--- config.mk ---
export PLATFORM = ihp-sg13g2
export DESIGN_NAME = fetch_unit_flat
export DESIGN_NICKNAME = d
export VERILOG_FILES = /design/src/rtl/fetch_if.sv /design/src/rtl/fetch_unit.sv /design/src/flat_wrapper.sv
export SDC_FILE = /design/constraint.sdc
export NUM_CORES = 1
export LEC_CHECK = 0
export BUFFER_PORTS_ARGS = -buffer_cell sg13g2_buf_4
export CORE_MARGIN = 20
export CORE_UTILIZATION = 35
export CTS_BUF_LIST = sg13g2_buf_2
export DETAILED_ROUTE_END_ITERATION = 16
export PLACE_DENSITY = 0.58
export SETUP_SLACK_MARGIN = 0.02
export SLEW_MARGIN = 20
export SYNTH_ARGS = -nofsm -noshare
export SYNTH_HDL_FRONTEND = slang
export SYNTH_SLANG_ARGS = --single-unit
--- constraint.sdc ---
create_clock -name clk -period 3.05 [get_ports clk]
set_clock_uncertainty 0.1 [all_clocks]
set_input_delay 0.61 -clock clk [delete_from_list [all_inputs] [get_ports clk]]
set_output_delay 0.61 -clock clk [all_outputs]
set_load 0.01 [all_outputs]
--- src/rtl/fetch_if.sv ---
// Fetch-stage bundle: memory read port, PC redirect and the instruction handoff.
// Handshake: the instruction transfers on any clock edge where instr_valid and
// instr_ready are both 1; while instr_valid is 1 its payload holds steady.
interface fetch_if;
    logic [15:0] mem_addr;
    logic        mem_rd;
    logic [7:0]  mem_rdata;
    logic        pc_load;
    logic [15:0] pc_new;
    logic        instr_valid;
    logic        instr_ready;
    logic [7:0]  opcode;
    logic [15:0] operand;
    logic [1:0]  instr_len;
    logic [15:0] instr_pc;

    modport master (
        output mem_addr, mem_rd, instr_valid, opcode, operand, instr_len, instr_pc,
        input  mem_rdata, pc_load, pc_new, instr_ready
    );

    modport slave (
        input  mem_addr, mem_rd, instr_valid, opcode, operand, instr_len, instr_pc,
        output mem_rdata, pc_load, pc_new, instr_ready
    );
endinterface

--- src/rtl/fetch_unit.sv ---
// 6502 instruction fetch: reads the reset vector, then fetches opcode plus
// 0-2 operand bytes per instruction and hands each one to the control stage.
module fetch_unit #(
    parameter logic [15:0] VECTOR_ADDR = 16'hFFFC
) (
    input  logic        clk,
    input  logic        reset,
    fetch_if.master     bus,
    output logic [3:0]  state_dbg
);

    typedef enum logic [3:0] {
        VEC_LO_ISSUE, VEC_LO_CAPT, VEC_HI_ISSUE, VEC_HI_CAPT,
        ISSUE_OP, CAPT_OP, ISSUE_LO, CAPT_LO, ISSUE_HI, CAPT_HI, HOLD
    } state_e;

    state_e      state_q, state_d;
    logic [15:0] pc_q, pc_d;
    logic [7:0]  opcode_q, opcode_d;
    logic [15:0] operand_q, operand_d;
    logic [1:0]  instr_len_q, instr_len_d;
    logic [15:0] instr_pc_q, instr_pc_d;
    logic        in_vector;

    function automatic logic [1:0] decode_len(input logic [7:0] op);
        logic [1:0] len;
        len = 2'd2;
        if (op[3:0] == 4'h8 || op[3:0] == 4'hA || op == 8'h00 || op == 8'h40 || op == 8'h60)
            len = 2'd1;
        if (op[3:2] == 2'b11 || op[4:0] == 5'b11001 || op == 8'h20)
            len = 2'd3;
        return len;
    endfunction

    assign in_vector = (state_q == VEC_LO_ISSUE) || (state_q == VEC_LO_CAPT) ||
                       (state_q == VEC_HI_ISSUE) || (state_q == VEC_HI_CAPT);

    always_comb begin
        state_d     = state_q;
        pc_d        = pc_q;
        opcode_d    = opcode_q;
        operand_d   = operand_q;
        instr_len_d = instr_len_q;
        instr_pc_d  = instr_pc_q;
        case (state_q)
            VEC_LO_ISSUE: state_d = VEC_LO_CAPT;
            VEC_LO_CAPT: begin
                pc_d[7:0] = bus.mem_rdata;
                state_d   = VEC_HI_ISSUE;
            end
            VEC_HI_ISSUE: state_d = VEC_HI_CAPT;
            VEC_HI_CAPT: begin
                pc_d[15:8] = bus.mem_rdata;
                state_d    = ISSUE_OP;
            end
            ISSUE_OP: begin
                pc_d    = pc_q + 16'd1;
                state_d = CAPT_OP;
            end
            CAPT_OP: begin
                // pc already advanced past the opcode during ISSUE_OP
                opcode_d    = bus.mem_rdata;
                instr_pc_d  = pc_q - 16'd1;
                operand_d   = 16'h0000;
                instr_len_d = decode_len(bus.mem_rdata);
                state_d     = (decode_len(bus.mem_rdata) == 2'd1) ? HOLD : ISSUE_LO;
            end
            ISSUE_LO: begin
                pc_d    = pc_q + 16'd1;
                state_d = CAPT_LO;
            end
            CAPT_LO: begin
                operand_d[7:0] = bus.mem_rdata;
                state_d        = (instr_len_q == 2'd2) ? HOLD : ISSUE_HI;
            end
            ISSUE_HI: begin
                pc_d    = pc_q + 16'd1;
                state_d = CAPT_HI;
            end
            CAPT_HI: begin
                operand_d[15:8] = bus.mem_rdata;
                state_d         = HOLD;
            end
            HOLD: if (bus.instr_ready) state_d = ISSUE_OP;
            default: state_d = VEC_LO_ISSUE;
        endcase
        // A redirect drops any partially fetched bytes and keeps the old payload
        if (bus.pc_load && !in_vector) begin
            pc_d        = bus.pc_new;
            state_d     = ISSUE_OP;
            opcode_d    = opcode_q;
            operand_d   = operand_q;
            instr_len_d = instr_len_q;
            instr_pc_d  = instr_pc_q;
        end
    end

    always_ff @(posedge clk or negedge reset) begin
        if (!reset) begin
            state_q     <= VEC_LO_ISSUE;
            pc_q        <= 16'h0000;
            opcode_q    <= 8'h00;
            operand_q   <= 16'h0000;
            instr_len_q <= 2'd1;
            instr_pc_q  <= 16'h0000;
        end else begin
            state_q     <= state_d;
            pc_q        <= pc_d;
            opcode_q    <= opcode_d;
            operand_q   <= operand_d;
            instr_len_q <= instr_len_d;
            instr_pc_q  <= instr_pc_d;
        end
    end

    // Reset state is an ISSUE state, so the strobe is gated by reset itself
    assign bus.mem_rd = reset && ((state_q == VEC_LO_ISSUE) || (state_q == VEC_HI_ISSUE) ||
                                  (state_q == ISSUE_OP) || (state_q == ISSUE_LO) ||
                                  (state_q == ISSUE_HI));

    always_comb begin
        bus.mem_addr = pc_q;
        if (state_q == VEC_LO_ISSUE || state_q == VEC_LO_CAPT)
            bus.mem_addr = VECTOR_ADDR;
        else if (state_q == VEC_HI_ISSUE || state_q == VEC_HI_CAPT)
            bus.mem_addr = VECTOR_ADDR + 16'd1;
    end

    assign bus.instr_valid = (state_q == HOLD);
    assign bus.opcode      = opcode_q;
    assign bus.operand     = operand_q;
    assign bus.instr_len   = instr_len_q;
    assign bus.instr_pc    = instr_pc_q;
    assign state_dbg       = state_q;

endmodule

--- src/flat_wrapper.sv ---
// flat-port wrapper written by rule: the top's interface ports become plain ports
module fetch_unit_flat 
#(
    parameter logic [15:0] VECTOR_ADDR = 16'hFFFC
)
  (clk, reset, state_dbg, bus_mem_addr, bus_mem_rd, bus_instr_valid, bus_opcode, bus_operand, bus_instr_len, bus_instr_pc, bus_mem_rdata, bus_pc_load, bus_pc_new, bus_instr_ready);
  fetch_if bus_i ();
  input  logic clk;
  input  logic reset;
  output logic [3:0] state_dbg;
  output wire logic [$bits(bus_i.mem_addr)-1:0] bus_mem_addr;
  output wire logic [$bits(bus_i.mem_rd)-1:0] bus_mem_rd;
  output wire logic [$bits(bus_i.instr_valid)-1:0] bus_instr_valid;
  output wire logic [$bits(bus_i.opcode)-1:0] bus_opcode;
  output wire logic [$bits(bus_i.operand)-1:0] bus_operand;
  output wire logic [$bits(bus_i.instr_len)-1:0] bus_instr_len;
  output wire logic [$bits(bus_i.instr_pc)-1:0] bus_instr_pc;
  input wire logic [$bits(bus_i.mem_rdata)-1:0] bus_mem_rdata;
  input wire logic [$bits(bus_i.pc_load)-1:0] bus_pc_load;
  input wire logic [$bits(bus_i.pc_new)-1:0] bus_pc_new;
  input wire logic [$bits(bus_i.instr_ready)-1:0] bus_instr_ready;
  assign bus_mem_addr = bus_i.mem_addr;
  assign bus_mem_rd = bus_i.mem_rd;
  assign bus_instr_valid = bus_i.instr_valid;
  assign bus_opcode = bus_i.opcode;
  assign bus_operand = bus_i.operand;
  assign bus_instr_len = bus_i.instr_len;
  assign bus_instr_pc = bus_i.instr_pc;
  assign bus_i.mem_rdata = bus_mem_rdata;
  assign bus_i.pc_load = bus_pc_load;
  assign bus_i.pc_new = bus_pc_new;
  assign bus_i.instr_ready = bus_instr_ready;
  fetch_unit #(.VECTOR_ADDR(VECTOR_ADDR)) u_core (.clk(clk), .reset(reset), .bus(bus_i), .state_dbg(state_dbg));
endmodule
* Yosys cells after proc, flatten, opt, wreduce, memory -nomap -nowiden
Cells that the tools add are included.
** Storage, ports and cells
- Bits in registers :: 62
- Input port bits :: 28
- Output and inout port bits :: 64
** Cells by class
- Add/subtract/negate cells :: 2
- Equal/unequal tests :: 20
- Mux-type cells :: 15
- Bitwise operators :: 1
- Reductions and logical operators :: 27
** Operator list (count)
- 8-bit one-hot mux with 2 select lines :: 4
- 16-bit 2-to-1 mux :: 3
- 4-bit one-hot mux with 11 select lines :: 1
- 4-bit equality test (second input constant) :: 5
- 16-bit by 1-bit adder with 16-bit output (second input constant) :: 1
- 4-bit by 3-bit equality test with 1-bit output (second input constant) :: 4
- 8-bit by 7-bit equality test with 1-bit output (second input constant) :: 2
- 16-bit by 1-bit subtractor with 16-bit output (second input constant) :: 1
- 1-bit logical OR :: 14
- 4-bit 2-to-1 mux :: 3
- 4-bit by 2-bit equality test with 1-bit output (second input constant) :: 2
- 8-bit by 6-bit equality test with 1-bit output (second input constant) :: 1
- 8-bit zero test :: 1
- 2-bit 2-to-1 mux :: 4
- 2-bit AND reduction :: 3
- 3-bit nonzero test :: 2
- 5-bit equality test (second input constant) :: 1
- 2-bit equality test (second input constant) :: 2
- 4-bit by 1-bit equality test with 1-bit output (second input constant) :: 1
- 4-bit zero test :: 1
- 2-bit nonzero test :: 2
- 3-bit by 1-bit != test with 1-bit output (second input constant) :: 1
- 3-bit OR reduction :: 1
- 2-bit by 1-bit equality test with 1-bit output (second input constant) :: 1
- 3 further kinds :: 4

* Longest topological paths before layout
Gate-level depths: netlist of run 1.
- Depth in word-level cells :: 12
- Mapped depth :: 7
- Depth with buffers taken out :: 5

* Worst setup path after synthesis of run 1
Ideal clock, no wire load.
- Path type :: input -> register
- From :: in bus_pc_load
- To :: reg u_core.opcode_q[0], in the netlist u_core.bus.opcode[0]
- Setup time :: 0.122 ns
- Arrival :: 1.341 ns
- Slack :: 1.487 ns
- Stages on the path :: 4
- Buffers on the path :: 2
- Path through :: buf_1 nor4_2 buf_2 mux2_1
** Between the ends
- Cells in the longest elaborated chain, start to end :: 3
** Ends and longest elaborated chain
- from (decl) :: RTL line flat_wrapper.sv:19 : input wire logic [$bits(bus_i.pc_load)-1:0] bus_pc_load;
- 1-bit logical AND :: RTL line fetch_unit.sv:88 : if (bus.pc_load && !in_vector) begin
- 1-bit inverter (no source line)
- 2-bit AND reduction (no source line)
- to (signal assigned) :: RTL line fetch_unit.sv:109 : opcode_q <= opcode_d;
- to (decl) :: RTL line fetch_unit.sv:19 : logic [7:0] opcode_q, opcode_d;
No other way between the ends.
A chain may end at the register's enable or synchronous reset.

* Worst setup path in the final report of run 1
- From :: reg u_core.state_q[2], in the netlist u_core.state_dbg[2]
- To :: out bus_mem_addr[8]
** Between the ends
- Cells in the longest elaborated chain, start to end :: 4
** Ends and longest elaborated chain
- from (decl) :: RTL line fetch_unit.sv:17 : state_e state_q, state_d;
- from (signal assigned) :: RTL line fetch_unit.sv:107 : state_q <= state_d;
- 4-bit by 2-bit equality test with 1-bit output :: RTL line fetch_unit.sv:125 : else if (state_q == VEC_HI_ISSUE || state_q == VEC_HI_CAPT)
- 1-bit logical OR :: RTL line fetch_unit.sv:125
- 16-bit 2-to-1 mux :: RTL line fetch_unit.sv:125
- 16-bit 2-to-1 mux * :: RTL line fetch_unit.sv:123 : if (state_q == VEC_LO_ISSUE || state_q == VEC_LO_CAPT)
- to (decl) :: RTL line flat_wrapper.sv:11 : output wire logic [$bits(bus_i.mem_addr)-1:0] bus_mem_addr;
Mark *: on every way between the ends. The rest lies on a longest branch, timed or not.

==> impl_metrics.tcl, run 1 <==
set metrics [dict create \
    grt_pass1_vias 3473 \
    floorplan.die_area_mm2 0.0312 \
    grt_remaining_overflow 0 \
    timing.reg2reg.setup_slack_ns 1.31 \
    setup_violations 0 \
    cp-startpoint "u_core.state_dbg[2]" \
    globalRouteTotalUtil_pct 6.69 \
    floorplan.tapcells 0 \
    worstHoldPathType "reg -> reg" \
    clkLatencyLatePin_ns 0.32 \
    areaGrowthSynthToFinish_pct 22.5 \
    rsz0062_at_grt "no" \
    max-clock-path-buffers 2 \
    critPathTopFamily "buffers and inverters" \
    yosys.cell_types.count 34 \
    most_frequent_cells_in_the_layout "sg13g2_buf_4 (91), sg13g2_dfrbpq_1 (62), sg13g2_o21ai_1 (47), sg13g2_buf_1 (39), sg13g2_inv_1 (36)" \
    mostFrequentLayoutCell "sg13g2_buf_4" \
    dr.pass1.iters 4 \
    slew_violations 0 \
    pin_count_of_the_biggest_net_entering_global_routing 17 \
    min_period_ns 2.00 \
    critical_path.reg2reg.startpoint "u_core.state_dbg[1]" \
    tritoncts "built" \
    critical-path-max-stage-delay_ns 0.23 \
    post_cts_hold_buffer_count 0 \
    worst-setup-path-type "reg -> out" \
    setup-tns-final_ns 0 \
    synth_area_per_cell_um2 15.8 \
    vdd_drop_max_mv 6.80 \
    cp_cell_sequence "nor2_1 > buf_1 > buf_1 > or2_1 > buf_4" \
    number_of_maximum_capacitance_constraint_violations 0 \
    cts.htree.levels 4 \
    status "finished, violations left" \
    dp.final_hpwl_mm 12.2 \
    clock_sinks 62 \
    clk_transition_reported_paths_ns 0.05 \
    cp_common_cell "sg13g2_buf_1" \
    ant_nets 0 \
    number_of_max_fanout_violations_in_the_final_report 1 \
    wire_length_of_the_first_global_routing_pass_mm 23.3 \
    crit_path_max_fanout 7 \
    violated_checks "max-fanout violations" \
    chipWidth_um 177 \
    gp_congestion 0.549 \
    top_level_i_o_count 92 \
    post-route-period-util_pct 65.6 \
    worst_margin_pin_slew_ns 0.520 \
    timing.critical_path.required_ns 2.34 \
    synth-seq-area-share_pct 46.5 \
    antenna_found_initial 0 \
    syn-num-nets 441 \
    crit-reg2reg-capture "u_core.pc_q[11]" \
    synthDominantAreaCellType "sg13g2_dfrbpq_1" \
    initial_utilization_pct 36.2 \
    via_count 3279 \
    metal3_wirelength_mm 7.55 \
    endpoint "bus_mem_addr[8]" \
    crit_start_category "register" \
    coreArea_mm2 0.0180 \
    synth_top_cell_area_share_pct 46.5 \
    syn-cell-area_mm2 0.00653 \
    io_buffer_count 91 \
    clk_root_buffer_cell "sg13g2_buf_2" \
    critical_path_arrival_ns 1.29 \
    number_of_setup_buffers_added_after_cts 0 \
    fmaxAchievable_mhz 500 \
    die_height_um 177 \
    drt_iter0_markers 148 \
    cp.depth 5 \
    synthesis.instances 413 \
    via_per_inst 6.13 \
    final_routed_wire_length_divided_by_cell_count_um 28.5 \
    post_cts.resized_instances 0 \
    layout.nets 563 \
    relative_slew_margins_pct 79.3 \
    reg2regPathDepth 8 \
    slowest_cell_on_the_critical_path "sg13g2_dfrbpq_1" \
    synth-seq-cells 62 \
    numCtsBuffers 17 \
    antenna-diode-count 0 \
    placement_rows 35 \
    drc 0 \
    timing.hold.worst.start "u_core.bus.instr_pc[11]" \
    cellPowerDensity_mw_per_mm2 424 \
    post_synth_main_area_contributors "sg13g2_dfrbpq_1 (47%), sg13g2_o21ai_1 (6.5%), sg13g2_mux2_1 (4.7%)" \
    fin_util_pct 44.3 \
    timing.critical_path.to_type "output pin" \
    timing.final.hold_violations 0 \
    metal2Wirelength_mm 7.35 \
    leakagePower_uw 0.672 \
    dr_wl_metal4_um 317 \
    yosysWarningCount 1 \
    drt_wl_total_mm 15.2 \
    layout-drive-gt1-share_pct 22.2 \
    cp.buffers_inverters 3 \
]
worst min-delay path by stage:
| stage | end | cells after the start | slack [ns] |
|---|---|---|---|
| after global placement | u_core.bus.instr_pc[7] | 2 | 0.18 |
| after CTS | u_core.bus.instr_pc[11] | 2 | 0.20 |
| after floorplan | u_core.bus.instr_pc[15] | 2 | 0.19 |
| after global routing | u_core.bus.instr_pc[15] | 2 | 0.20 |
| after detailed placement | u_core.bus.instr_pc[11] | 2 | 0.18 |
| final | u_core.bus.instr_pc[11] | 2 | 0.19 |
cell usage after synthesis:
cell type and n:
sg13g2_a21o_1 8, sg13g2_a21oi_1 27, sg13g2_a221oi_1 8, sg13g2_a22oi_1 21, sg13g2_and2_1 5, sg13g2_and3_1 3, sg13g2_and4_1 1, sg13g2_buf_1 12
sg13g2_buf_16 1, sg13g2_buf_2 8, sg13g2_buf_4 5, sg13g2_buf_8 1, sg13g2_dfrbpq_1 62, sg13g2_inv_1 34, sg13g2_mux2_1 17, sg13g2_nand2_1 30
sg13g2_nand2_2 1, sg13g2_nand2b_1 6, sg13g2_nand2b_2 1, sg13g2_nand3_1 17, sg13g2_nand3b_1 3, sg13g2_nand4_1 3, sg13g2_nor2_1 27, sg13g2_nor2_2 2
sg13g2_nor2b_1 8, sg13g2_nor3_1 9, sg13g2_nor3_2 4, sg13g2_nor4_1 1, sg13g2_nor4_2 3, sg13g2_o21ai_1 47, sg13g2_or2_1 19, sg13g2_or3_1 2
sg13g2_xnor2_1 13, sg13g2_xor2_1 4
through the flow:
stage	worst slack [ns]	hold slack (ns)	std cells	total power [uW]	cell area [um2]
after floorplan	1.49	0.187	413	2510	6530
after global placement	1.21	0.178	516	3120	7830
after detailed placement	1.19	0.181	516	3140	7830
after CTS	1.02	0.198	535	3420	8000
after global routing	0.850	0.203	535	3600	8000
final	1.05	0.192	535	3390	8000
routing by layer:
metal   track usage, %  vias to the layer above  share of wire (%)
Metal5               0                        -                  0
Metal4               0                        0                2.1
Metal3            11.8                       68                 50
Metal2            15.3                     1500                 48
Metal1               -                     1711                  -
power by group:
group,internal (uW),switching [uW]
sequential,1540,196
combinational,698,668
clock,110,180
total,2340,1040
worst register-to-register path: cells and delay by family, from the launching register on:
family | cells | stage delay [ns]
buffers and inverters | 3 | 0.50
AOI/OAI and AO/OA | 3 | 0.49
DFF | 1 | 0.22
muxes | 1 | 0.14
and+or+nand+nor | 1 | 0.15
logic make-up (layout without fill, tap and decap cells):
logic type | Yosys count | count (layout) | synth area share, %
AOI/OAI and AO/OA | 111 | 111 | 17.1
buffers and inverters | 61 | 183 | 7.45
muxes | 17 | 17 | 4.73
xor gates and xnor gates | 17 | 17 | 3.78
DFF | 62 | 62 | 46.5
and+or+nand+nor | 145 | 145 | 20.4
final cells by class:
cell class	instances	area, um2
multi-input combinational	290	3000
fill	1104	10000
sequential	62	3040
timing repair buffer	130	1600
clock buffer	17	154
clock inverter	2	10.9
inverter	34	185
sequential cells by signal (all words and copies together), names as in the netlist:
signal	cells
u_core.bus.opcode	8
u_core.pc_q	16
u_core.bus.instr_pc	16
u_core.state_dbg	4
u_core.bus.operand	16
u_core.bus.instr_len	2
No activity file was read; power rests on OpenSTA's default activity.
==> inputs of run 2 (changes only) <==
--- a/config.mk
+++ b/config.mk
@@ -5,12 +5,13 @@
 export SDC_FILE = /design/constraint.sdc
 export NUM_CORES = 1
 export LEC_CHECK = 0
+export ABC_AREA = 1
 export BUFFER_PORTS_ARGS = -buffer_cell sg13g2_buf_4
 export CORE_MARGIN = 20
 export CORE_UTILIZATION = 35
 export CTS_BUF_LIST = sg13g2_buf_2
 export DETAILED_ROUTE_END_ITERATION = 16
-export PLACE_DENSITY = 0.58
+export PLACE_DENSITY = 0.59
 export SETUP_SLACK_MARGIN = 0.02
 export SLEW_MARGIN = 20
 export SYNTH_ARGS = -nofsm -noshare
==> constraint.sdc (replaced) <==
create_clock -name clk -period 1.9 [get_ports clk]
set_clock_uncertainty 0.1 [all_clocks]
set_input_delay 0.38 -clock clk [delete_from_list [all_inputs] [get_ports clk]]
set_output_delay 0.38 -clock clk [all_outputs]
set_load 0.01 [all_outputs]
==> impl_metrics.tcl, run 2 <==
set metrics [dict create \
    number_of_maximum_capacitance_constraint_violations 0 \
    layout.nets 599 \
    slowest_cell_on_the_critical_path "sg13g2_dfrbpq_1" \
    post-route-period-util_pct 95.8 \
    syn-num-nets 445 \
    post_cts_hold_buffer_count 0 \
    ys_dominant_reg_cell "sg13g2_dfrbpq_1" \
    timing.final.hold_violations 0 \
    dr_wl_metal4_um 374 \
    metal2Wirelength_mm 7.69 \
    status "finished, violations left" \
    synth_most_common_cell "sg13g2_dfrbpq_1" \
    reg2regPathDepth 18 \
    globalRouteTotalUtil_pct 7.10 \
    slew_violations 0 \
    relative_slew_margins_pct 86.5 \
    initial_utilization_pct 36.9 \
    violated_checks "max-fanout violations" \
    final_routed_wire_length_divided_by_cell_count_um 26.4 \
    critical_path_arrival_ns 1.92 \
    max-clock-path-buffers 2 \
    metal3_wirelength_mm 7.02 \
    fin_area_mm2 0.00782 \
    areaGrowthSynthToFinish_pct 30.2 \
    rsz0062_at_grt "yes" \
    synth-seq-cells 62 \
    number_of_max_fanout_violations_in_the_final_report 1 \
    gp_congestion 0.519 \
    clkLatencyLatePin_ns 0.32 \
    synth-seq-area-share_pct 50.6 \
    coreArea_mm2 0.0163 \
    wire_length_of_the_first_global_routing_pass_mm 22.9 \
    pin_count_of_the_biggest_net_entering_global_routing 17 \
    fmaxAchievable_mhz 549 \
    synth_area_per_cell_um2 14.4 \
    critical-path-max-stage-delay_ns 0.21 \
    clock_sinks 62 \
    timing.critical_path.to_type "register" \
    synth_top_cell_area_share_pct 50.6 \
    dr.pass1.iters 4 \
    crit-reg2reg-capture "u_core.bus.instr_pc[4]" \
    grt_remaining_overflow 0 \
    endpoint "u_core.bus.instr_pc[4]" \
    setup-tns-final_ns 0 \
    antenna_found_initial 0 \
    placement_rows 33 \
    timing.reg2reg.setup_slack_ns 0.08 \
    clk_transition_reported_paths_ns 0.06 \
    synth.cells.most_frequent "sg13g2_dfrbpq_1 (62), sg13g2_nand2_1 (57), sg13g2_inv_1 (53)" \
    most_frequent_cells_in_the_layout "sg13g2_buf_4 (91), sg13g2_dfrbpq_1 (61), sg13g2_nand2_1 (57), sg13g2_inv_1 (55), sg13g2_buf_1 (54)" \
    die_height_um 171 \
    mostFrequentLayoutCell "sg13g2_buf_4" \
    vdd_drop_max_mv 12.1 \
    top_usage_layer "Metal2" \
    chipWidth_um 171 \
    cp_cell_sequence "nor2_2 > nand4_1 > buf_1 > buf_1 > buf_1 > buf_1 > buf_1 > buf_1 > buf_1 > buf_1 > buf_1 > buf_1 > buf_1 > buf_1 > buf_1 > buf_1 > a21oi_1 > a21o_1" \
    leakagePower_uw 0.568 \
    cp-startpoint "u_core.pc_q[1]" \
    post_dp_cell_area_mm2 0.00751 \
    cellPowerDensity_mw_per_mm2 768 \
    drt_wl_total_mm 15.1 \
    numCtsBuffers 17 \
    via_count 3293 \
    io_buffer_count 91 \
    setup_violations 0 \
    yosys.cell_types.count 24 \
    drc 0 \
    ant_nets 0 \
    floorplan.tapcells 0 \
    cts.htree.levels 4 \
    critical_path.reg2reg.startpoint "u_core.pc_q[1]" \
    worst-setup-path-type "reg -> reg" \
    yosysWarningCount 1 \
    routing_usage_on_metal2_pct 16.6 \
    worstHoldPathType "in -> reg" \
    post_synth_main_area_contributors "sg13g2_dfrbpq_1 (51%), sg13g2_o21ai_1 (7.7%), sg13g2_a21oi_1 (7.1%)" \
    syn-cell-area_mm2 0.00601 \
    grt_pass1_vias 3454 \
    global_routing_metal3_resource_utilization_pct 12.2 \
    worst_margin_pin_slew_ns 0.339 \
    drt_iter0_markers 125 \
    grt_util_metal4_pct 0.0785 \
    cp_common_cell "sg13g2_buf_1" \
    timing.critical_path.required_ns 2.00 \
    min_period_ns 1.82 \
    tritoncts "built" \
    clk_root_buffer_cell "sg13g2_buf_2" \
    synthDominantAreaCellType "sg13g2_dfrbpq_1" \
    antenna-diode-count 0 \
    synthesis.instances 417 \
    design_power_total_uw 6000 \
    floorplan.die_area_mm2 0.0292 \
    layout-drive-gt1-share_pct 21.7 \
    crit_path_max_fanout 5 \
    top_level_i_o_count 92 \
    via_per_inst 5.77 \
    crit_start_category "register" \
    dp.final_hpwl_mm 11.9 \
]
[run 2: area by class of cell]
cell class / count / area, um2
Multi-Input combinational cell: 285 / 2560
Inverter: 57 / 318
Sequential cell: 62 / 3040
Fill cell: 1013 / 8460
Clock buffer: 17 / 154
Clock inverter: 2 / 10.9
Timing Repair Buffer: 148 / 1740
[run 2: layer usage]
metal,up-vias,part of all wire (%)
Metal1,1733,-
Metal2,1502,51
Metal3,56,47
Metal4,2,2.5
Metal5,-,0.040
[run 2: how the worst min path moves through the flow]
stage	start	endpoint	slack, ns	depth (start not counted)
after floorplan	u_core.pc_q[3]	u_core.pc_q[3]	0.18	2
after global placement	u_core.bus.operand[12]	u_core.bus.operand[12]	0.18	2
after detailed placement	u_core.bus.operand[14]	u_core.bus.operand[14]	0.19	2
after CTS	bus_mem_rdata[6]	u_core.bus.operand[6]	0.14	3
after global routing	bus_mem_rdata[6]	u_core.bus.operand[6]	0.11	3
final	bus_mem_rdata[6]	u_core.bus.operand[6]	0.15	3
[run 2: repair_timing]
action	in CTS	in global routing
setup buffers	0	20
hold endpoints to repair	0	0
resized for setup	0	2
endpoints found under the setup margin	0	13
[run 2: where the power goes]
part	total, uW	switching, uW	internal, uW
Sequential	2930	281	2650
Combinational	2600	1370	1230
Clock	473	296	176
[run 2: cells by family after synthesis]
family / share of synthesized area, %
buffers and inverters: 6.86
flip-flops: 50.6
multiplexers: 0.302
AND/OR/NAND/NOR: 21.7
AO/OA/AOI/OAI: 18.8
XOR/XNOR: 1.69
[run 2: critical path: cells and delay by family (launching register included)]
family | cells | cell delay [ns]
buf+inv | 14 | 0.97
simple gates | 2 | 0.28
flops | 1 | 0.21
compound gates | 2 | 0.15
[run 2: through the flow]
step / cells / hold WS, ns / util (%) / setup WS (ns)
finish: 571 / 0.154 / 48.0 / 0.0799
global route: 571 / 0.106 / 48.0 / -0.0340
CTS: 551 / 0.136 / 47.1 / 0.124
detailed placement: 532 / 0.186 / 46.1 / 0.169
global placement: 532 / 0.181 / 46.1 / 0.195
floorplan: 417 / 0.178 / - / 0.244
==> inputs of run 3 (changes only) <==
--- a/config.mk
+++ b/config.mk
@@ -5,13 +5,12 @@
 export SDC_FILE = /design/constraint.sdc
 export NUM_CORES = 1
 export LEC_CHECK = 0
-export ABC_AREA = 1
-export BUFFER_PORTS_ARGS = -buffer_cell sg13g2_buf_4
 export CORE_MARGIN = 20
 export CORE_UTILIZATION = 35
 export CTS_BUF_LIST = sg13g2_buf_2
 export DETAILED_ROUTE_END_ITERATION = 16
-export PLACE_DENSITY = 0.59
+export DONT_BUFFER_PORTS = 1
+export PLACE_DENSITY = 0.52
 export SETUP_SLACK_MARGIN = 0.02
 export SLEW_MARGIN = 20
 export SYNTH_ARGS = -nofsm -noshare
==> impl_metrics.tcl, run 3 (synthesis results as in run 1) <==
set metrics [dict create \
    dp.cells 421 \
    setup_violations 0 \
    antenna_found_initial 0 \
    status "finished, violations left" \
    timing.reg2reg.setup_slack_ns 0.32 \
    drc 0 \
    chipWidth_um 177 \
    critical_path.reg2reg.startpoint "u_core.state_dbg[2]" \
    violated_checks "max-fanout violations" \
    via_per_inst 6.76 \
    cellPowerDensity_mw_per_mm2 727 \
    wire_length_of_the_first_global_routing_pass_mm 22.7 \
    mostFrequentLayoutCell "sg13g2_dfrbpq_1" \
    pin_count_of_the_biggest_net_entering_global_routing 64 \
    clk_transition_reported_paths_ns 0.06 \
    cp-startpoint "u_core.state_dbg[3]" \
    numCtsBuffers 17 \
    worstHoldPathType "in -> async" \
    dr_wl_metal4_um 338 \
    number_of_max_fanout_violations_in_the_final_report 1 \
    metal2Wirelength_mm 7.63 \
    final_routed_wire_length_divided_by_cell_count_um 35.2 \
    layout-drive-gt1-share_pct 7.03 \
    timing.final.hold_violations 0 \
    drt_iter0_markers 129 \
    cp_common_cell "sg13g2_buf_1" \
    most_frequent_cells_in_the_layout "sg13g2_dfrbpq_1 (62), sg13g2_o21ai_1 (47), sg13g2_inv_1 (36), sg13g2_buf_1 (32), sg13g2_nand2_1 (30)" \
    cp_cell_sequence "buf_1 > buf_1 > nand2b_1 > nor3_1" \
    drt_wl_total_mm 15.5 \
    placement_rows 35 \
    coreArea_mm2 0.0180 \
    initial_utilization_pct 36.2 \
    stdcell_count 441 \
    ant_nets 0 \
    critical-path-max-stage-delay_ns 0.25 \
    antenna-diode-count 0 \
    worst-setup-path-type "reg -> out" \
    clkLatencyLatePin_ns 0.33 \
    top_level_i_o_count 92 \
    layout.nets 469 \
    clk_root_buffer_cell "sg13g2_buf_2" \
    max-clock-path-buffers 2 \
    cts.htree.levels 4 \
    min_period_ns 1.71 \
    dr.pass1.iters 4 \
    globalRouteTotalUtil_pct 6.75 \
    grt_remaining_overflow 0 \
    post-route-period-util_pct 89.9 \
    leakagePower_uw 0.738 \
    dp.final_hpwl_mm 11.7 \
    floorplan.tapcells 0 \
    timing.critical_path.required_ns 1.42 \
    number_of_maximum_capacitance_constraint_violations 0 \
    slew_violations 0 \
    slowest_cell_on_the_critical_path "sg13g2_nor3_1" \
    rsz0062_at_grt "no" \
    gp_congestion 0.524 \
    reg2regPathDepth 7 \
    number_of_setup_buffers_added_after_cts 0 \
    fmaxAchievable_mhz 586 \
    worst_margin_pin_slew_ns 0.397 \
    vdd_drop_max_mv 5.08 \
    tritoncts "built" \
    relative_slew_margins_pct 84.2 \
    clock_sinks 62 \
    grt_pass1_vias 2984 \
    metal3_wirelength_mm 7.55 \
    areaGrowthSynthToFinish_pct 2.36 \
    setup-tns-final_ns 0 \
    io_buffer_count 0 \
    timing.critical_path.to_type "output pin" \
    crit-reg2reg-capture "u_core.bus.operand[6]" \
    crit_start_category "register" \
    critical_path_arrival_ns 1.23 \
    via_count 2981 \
    crit_path_max_fanout 7 \
    floorplan.die_area_mm2 0.0312 \
    die_height_um 177 \
]
## run 3: stage by stage
stage               setup WS (ns)  power [uW]  utilization [%]  hold WS (ns)  instance area (um2)
floorplan                   0.567        4030                -         0.187                 6530
global placement            0.358        4400             36.0         0.209                 6500
detailed placement          0.325        4410             36.0         0.213                 6500
CTS                        0.0418        4910             36.9        0.0299                 6660
global route               0.0251        5170             37.1       0.00145                 6680
finish                      0.192        4860             37.1        0.0601                 6680
## run 3: critical path: cells and delay by family (launching register included)
| family | cells | cell delay (ns) |
|---|---|---|
| buf+inv | 2 | 0.29 |
| flops | 1 | 0.21 |
| simple gates | 2 | 0.41 |
## run 3: how the worst max path moves through the flow
stage,end,slack (ns),cells after the start
6_report,bus_instr_valid,0.19,4
2_1_floorplan,u_core.bus.opcode[0],0.57,4
3_5_place_dp,u_core.bus.operand[5],0.32,7
5_1_grt,bus_mem_addr[5],0.03,5
3_3_place_gp,u_core.bus.operand[6],0.36,7
4_1_cts,bus_mem_addr[5],0.04,5
## run 3: routing by layer
layer / up-vias / part of all wire [%] / GRT usage (%)
Metal5: - / 0 / 0
Metal4: 0 / 2.2 / 0.132
Metal1: 1519 / - / -
Metal3: 44 / 49 / 11.4
Metal2: 1418 / 49 / 16.0
## run 3: power breakdown
part	internal, uW	switching [uW]
Sequential	2470	426
Clock	177	321
Combinational	620	847
## run 3: area by class of cell
type	instances	area, um2
Fill cell	1131	11400
Sequential cell	62	3040
Multi-Input combinational cell	290	3000
Timing Repair Buffer	36	290
Inverter	34	185
Clock buffer	17	154
Clock inverter	2	10.9
## run 3: repair_timing
item	in CTS	in global routing
endpoints found under the setup margin	0	7
resized for setup	0	2
hold buffers	0	1
endpoints found under the hold margin	0	1
